==> src/rtl/load_store_unit.sv <==
// Load/store sequencer for a word-wide data memory: byte/half/word access,
// read-modify-write for sub-word stores, sign/zero-extended load results.
module load_store_unit #(
    parameter int MEM_WORDS = 128
) (
    input  logic        clock,
    input  logic        reset_n,
    input  logic        req_valid,
    output logic        req_ready,
    input  logic        req_we,
    input  logic [1:0]  req_size,
    input  logic        req_signed,
    input  logic [31:0] req_addr,
    input  logic [31:0] req_wdata,
    output logic        resp_valid,
    input  logic        resp_ready,
    output logic [31:0] resp_rdata,
    output logic        resp_err,
    output logic        mwr,
    output logic        moe,
    output logic [31:0] ma,
    output logic [31:0] mwd,
    input  logic [31:0] mrd
);

    localparam logic [2:0] IDLE     = 3'd0;
    localparam logic [2:0] LOAD     = 3'd1;
    localparam logic [2:0] RMW_READ = 3'd2;
    localparam logic [2:0] WRITE    = 3'd3;
    localparam logic [2:0] RESP     = 3'd4;

    localparam logic [1:0] SZ_BYTE = 2'b00;
    localparam logic [1:0] SZ_HALF = 2'b01;
    localparam logic [1:0] SZ_WORD = 2'b10;

    localparam logic [29:0] MEM_WORDS_W = 30'(MEM_WORDS);

    logic [2:0]  state_q, state_d;
    logic        we_q;
    logic [1:0]  size_q;
    logic        signed_q;
    logic [31:0] addr_q;
    logic [31:0] wdata_q;
    logic [31:0] rdata_q, rdata_d;
    logic        err_q, err_d;
    logic [31:0] merged_q, merged_d;

    logic        accept;
    logic        req_bad;
    logic [7:0]  byte_lane;
    logic [15:0] half_lane;
    logic [31:0] load_data;

    assign accept = req_valid && (state_q == IDLE);

    assign req_bad = (req_size == 2'b11)
                  || ((req_size == SZ_HALF) && req_addr[0])
                  || ((req_size == SZ_WORD) && (req_addr[1:0] != 2'b00))
                  || (req_addr[31:2] >= MEM_WORDS_W);

    assign byte_lane = mrd[{addr_q[1:0], 3'b000} +: 8];
    assign half_lane = mrd[{addr_q[1], 4'b0000} +: 16];

    always_comb begin
        load_data = mrd;
        merged_d  = mrd;
        case (size_q)
            SZ_BYTE: begin
                load_data = {{24{signed_q & byte_lane[7]}}, byte_lane};
                merged_d[{addr_q[1:0], 3'b000} +: 8] = wdata_q[7:0];
            end
            SZ_HALF: begin
                load_data = {{16{signed_q & half_lane[15]}}, half_lane};
                merged_d[{addr_q[1], 4'b0000} +: 16] = wdata_q[15:0];
            end
            default: ;
        endcase
    end

    always_comb begin
        state_d = state_q;
        rdata_d = rdata_q;
        err_d   = err_q;
        case (state_q)
            IDLE: begin
                if (accept) begin
                    rdata_d = 32'd0;
                    err_d   = req_bad;
                    if (req_bad)                   state_d = RESP;
                    else if (!req_we)              state_d = LOAD;
                    else if (req_size == SZ_WORD)  state_d = WRITE;
                    else                           state_d = RMW_READ;
                end
            end
            LOAD: begin
                rdata_d = load_data;
                state_d = RESP;
            end
            RMW_READ: state_d = WRITE;
            WRITE:    state_d = RESP;
            RESP: begin
                if (resp_ready) begin
                    state_d = IDLE;
                    rdata_d = 32'd0;
                    err_d   = 1'b0;
                end
            end
            default:  state_d = IDLE;
        endcase
    end

    always_ff @(posedge clock or negedge reset_n) begin
        if (!reset_n) begin
            state_q  <= IDLE;
            we_q     <= 1'b0;
            size_q   <= 2'b00;
            signed_q <= 1'b0;
            addr_q   <= 32'd0;
            wdata_q  <= 32'd0;
            rdata_q  <= 32'd0;
            err_q    <= 1'b0;
            merged_q <= 32'd0;
        end else begin
            state_q <= state_d;
            rdata_q <= rdata_d;
            err_q   <= err_d;
            if (accept) begin
                we_q     <= req_we;
                size_q   <= req_size;
                signed_q <= req_signed;
                addr_q   <= req_addr;
                wdata_q  <= req_wdata;
            end
            if (state_q == RMW_READ) begin
                merged_q <= merged_d;
            end
        end
    end

    // Memory port is a pure decode of registered state, so it holds for the whole cycle.
    always_comb begin
        req_ready  = (state_q == IDLE);
        resp_valid = (state_q == RESP);
        resp_rdata = rdata_q;
        resp_err   = err_q;
        moe        = (state_q == LOAD) || (state_q == RMW_READ);
        mwr        = (state_q == WRITE) && we_q;
        ma         = 32'd0;
        mwd        = 32'd0;
        if (moe || mwr) begin
            ma = {2'b00, addr_q[31:2]};
        end
        if (mwr) begin
            mwd = (size_q == SZ_WORD) ? wdata_q : merged_q;
        end
    end

endmodule

==> config.mk <==
export PLATFORM = ihp-sg13g2
export DESIGN_NAME = load_store_unit
export DESIGN_NICKNAME = d
export VERILOG_FILES = /design/src/rtl/load_store_unit.sv
export SDC_FILE = /design/constraint.sdc
export NUM_CORES = 1
export LEC_CHECK = 0
export ABC_AREA = 1
export BUFFER_PORTS_ARGS = -buffer_cell sg13g2_buf_2
export CAP_MARGIN = 20
export CORE_ASPECT_RATIO = 1.5
export CORE_MARGIN = 17
export CORE_UTILIZATION = 50
export DETAILED_ROUTE_END_ITERATION = 7
export HOLD_SLACK_MARGIN = 0.05
export PLACE_DENSITY_LB_ADDON = 0.12
export RECOVER_POWER = 25
export SLEW_MARGIN = 10
export SYNTH_ARGS = -nofsm -noshare
export SYNTH_HDL_FRONTEND = slang
export SYNTH_SLANG_ARGS = --single-unit
==> constraint.sdc <==
create_clock -name clock -period 2.26 [get_ports clock]
set_input_delay 0.113 -clock clock [delete_from_list [all_inputs] [get_ports clock]]
set_output_delay 0.113 -clock clock [all_outputs]
set_load 0.02 [all_outputs]
==> flow_summary.ini <==
[run_status]
outcome = finished with violations
violations = max-fanout violations

[sta]
layout_min_cycle_time_ns = 1.97
fin_ws_ns = 0.293
setup_viol = 0
drv_fanout = 1
slew_violations = 0
hold_viol_final = 0
finClkSkew_ns = 0.0130
rsz0062_at_grt = false
tightest_slew_ns = 0.312
setup_tns_ns = 0
slew_headroom = 0.876
finalCritPeriodShare = 0.871
fmax_mhz = 508

[place]
io_buffers = 202
post-place-ws_ns = 0.659
dp_hpwl_um = 30200
gp_congestion = 0.567

[floorplan]
start_util = 0.515
design.core.area_um2 = 28300
dieHeight_um = 243
tap_cells = 0
fp.dieW_um = 173
die_area_um2 = 42100
io-pin-count = 205
fp-row-count = 54

[critical_path]
rr_endpoint = merged_q[26]
end_kind = output pin
crit_arrival_ns = 1.85
critical_path.max_fanout = 8
reg2reg_from = addr_q[1]
slowest_stage = nor3_2
critPathBufInv = 5
critical_path.cell_chain = inv_2 -> nor3_2 -> inv_2 -> nand2_1 -> nor2_1 -> buf_1 -> buf_1 -> nor2b_1 -> buf_2
required_ns = 2.15
crit_family = buffers and inverters
r2r_cells = 9
criticalPathCategory = flop to output pin
max_stage_delay_ns = 0.26
critPathLaunchType = flop
reg2reg_setup_slack_ns = 0.61

[cts]
h-tree-depth = 5
cts.clk_slew.worst_paths_ns = 0.02
cts_setup_buffers = 0
cts.sinks = 136
cts_buffer_depth = 3
cts_buffers = 49
cts_tree = built
cts_root_buffer = buf_8
clock_latency_ns = 0.37

[global_routing]
grt_usage = 0.125
grt_max_degree = 17
antenna_found_initial = 0
grt_pass1_vias = 8486
grt_pass1_wl_um = 59500
grt-ovfl-total = 0

[routing]
drt-metal2-wl_um = 20300
drc = 0
drtAntennaViolNets = 0
wl_metal4_um = 3000
via_count = 8508
wl_metal3_um = 15900
viasPerCell = 5.97
routed_wl_um = 39200
first_iter_violations = 706
dr.pass1.iters = 5
wl_per_cell_um = 27.5

[layout]
nNetsFinal = 1522
area_growth_pct = 33.2
antennaDiodeCount = 0
drive_above_1_share = 0.171
post-route-util = 0.685

[synthesis]
ys_types = 30
avgSynthCellArea_um2 = 14.1
synth_warnings = 1
ys_seq_area_frac = 0.457
ys.flop_type = dfrbpq_1
netlist_area_um2 = 14600
synth-seq-cells = 136
netlist_instances = 1031

[worst_hold_path]
whs_path_depth = 3
hold_path.class = input pin to flop
min_from = mrd[1]
whs_endpoint = merged_q[1]

[power_and_ir_drop]
p_leak_uw = 0.707
power_uw = 7990
ir_worst_vdd_uv = 9560
p_per_area_nw_per_um2 = 412

[run]
max_cap_viol_count = 0
cell families (layout without fill, tap and decap cells):
logic type / count (synthesis) / count (layout) / synth area share
AO/OA/AOI/OAI: 286 / 286 / 0.191
other: 1 / 2 / 0.000498
multiplexers: 30 / 30 / 0.0374
AND/OR/NAND/NOR: 380 / 380 / 0.209
flip-flops: 136 / 136 / 0.457
buffers and inverters: 198 / 590 / 0.105
tightest hold or removal path: cells and delay by family:
kind	cells	cell delay, ns
buffers and inverters	1	0.10
AO/OA/AOI/OAI	2	0.15
area by class of cell:
type                    instances  area, um2
clock buffers                  49       1500
clock inverters                 8       43.5
multi-input cells             696       6380
flip-flops and latches        136       6660
fillers                      1410       8910
inverters                     116        659
tie cells                       2       14.5
repair buffers                417       4150
cells in the mapped netlist, types with 8 or more instances:
master,instances,area (um2)
inv_1,109,593
a221oi_1,17,247
nor2b_1,38,345
buf_4,17,247
a22oi_1,46,499
o21ai_1,108,980
nor3_1,13,118
dfrbpq_1,136,6660
nand2_2,8,87.1
buf_2,36,327
a21oi_1,110,998
mux2_1,30,544
nor2_1,86,624
buf_1,24,174
nand3_1,51,463
nand2_1,167,1210
placed cells by master, fill, tap and decap left out, types with 2 or more instances in the layout:
master | netlist | routed
nor2_1 | 86 | 86
buf_16 | 0 | 16
nor3_2 | 3 | 3
nor2b_1 | 38 | 38
buf_2 | 36 | 169
nand3_1 | 51 | 51
a21oi_1 | 110 | 110
dlygate4sd3_1 | 0 | 88
nand2b_1 | 6 | 6
o21ai_1 | 108 | 108
buf_1 | 24 | 159
nand2_1 | 167 | 167
tielo | 1 | 2
buf_8 | 5 | 34
dfrbpq_1 | 136 | 136
nand2_2 | 8 | 8
nor2_2 | 4 | 4
inv_2 | 5 | 5
nor3_1 | 13 | 13
mux2_1 | 30 | 30
inv_1 | 109 | 117
a21o_1 | 4 | 4
a221oi_1 | 17 | 17
a22oi_1 | 46 | 46
power by group:
part           switching (uW)  internal [uW]
Sequential               94.4           3520
Clock                     888           2110
Combinational             840            545
Total                    1820           6170
sequential cells by signal, indices dropped and copies added, names as in the netlist:
register and flops:
size_q 2, we_q 1, resp_rdata 32, wdata_q 32, signed_q 1, state_q 3, resp_err 1, merged_q 32
addr_q 32
how the worst max path moves through the flow:
stage / cells past startpoint / end / slack, ns / startpoint
finish: 9 / ma[14] / 0.29 / state_q[1]
global route: 9 / ma[14] / 0.09 / state_q[1]
CTS: 9 / ma[23] / 0.37 / state_q[1]
detailed placement: 9 / merged_q[26] / 0.66 / addr_q[1]
global placement: 9 / merged_q[26] / 0.69 / addr_q[1]
floorplan: 6 / addr_q[2] / 1.23 / state_q[0]
through the flow:
step / hold slack (ns) / instance area (um2) / instances
6_report: 0.0687 / 19400 / 1424
5_1_grt: 0.0553 / 19400 / 1424
4_1_cts: 0.0502 / 19500 / 1423
3_5_place_dp: 0.284 / 16500 / 1279
3_3_place_gp: 0.280 / 16500 / 1279
2_1_floorplan: 0.210 / 14600 / 1032
layer usage:
layer,vias to the layer above,part of all wire,track usage
Metal4,5,0.077,0.0158
Metal1,4307,-,-
Metal2,3891,0.52,0.331
Metal5,-,0.00089,0
Metal3,305,0.41,0.175
repair_timing:
action	CTS	global route
hold buffers	87	1
endpoints found under the hold margin	87	1
endpoints found under the setup margin	0	0
resized for setup	0	0
Note: power is estimated with default switching activity, not from simulation.
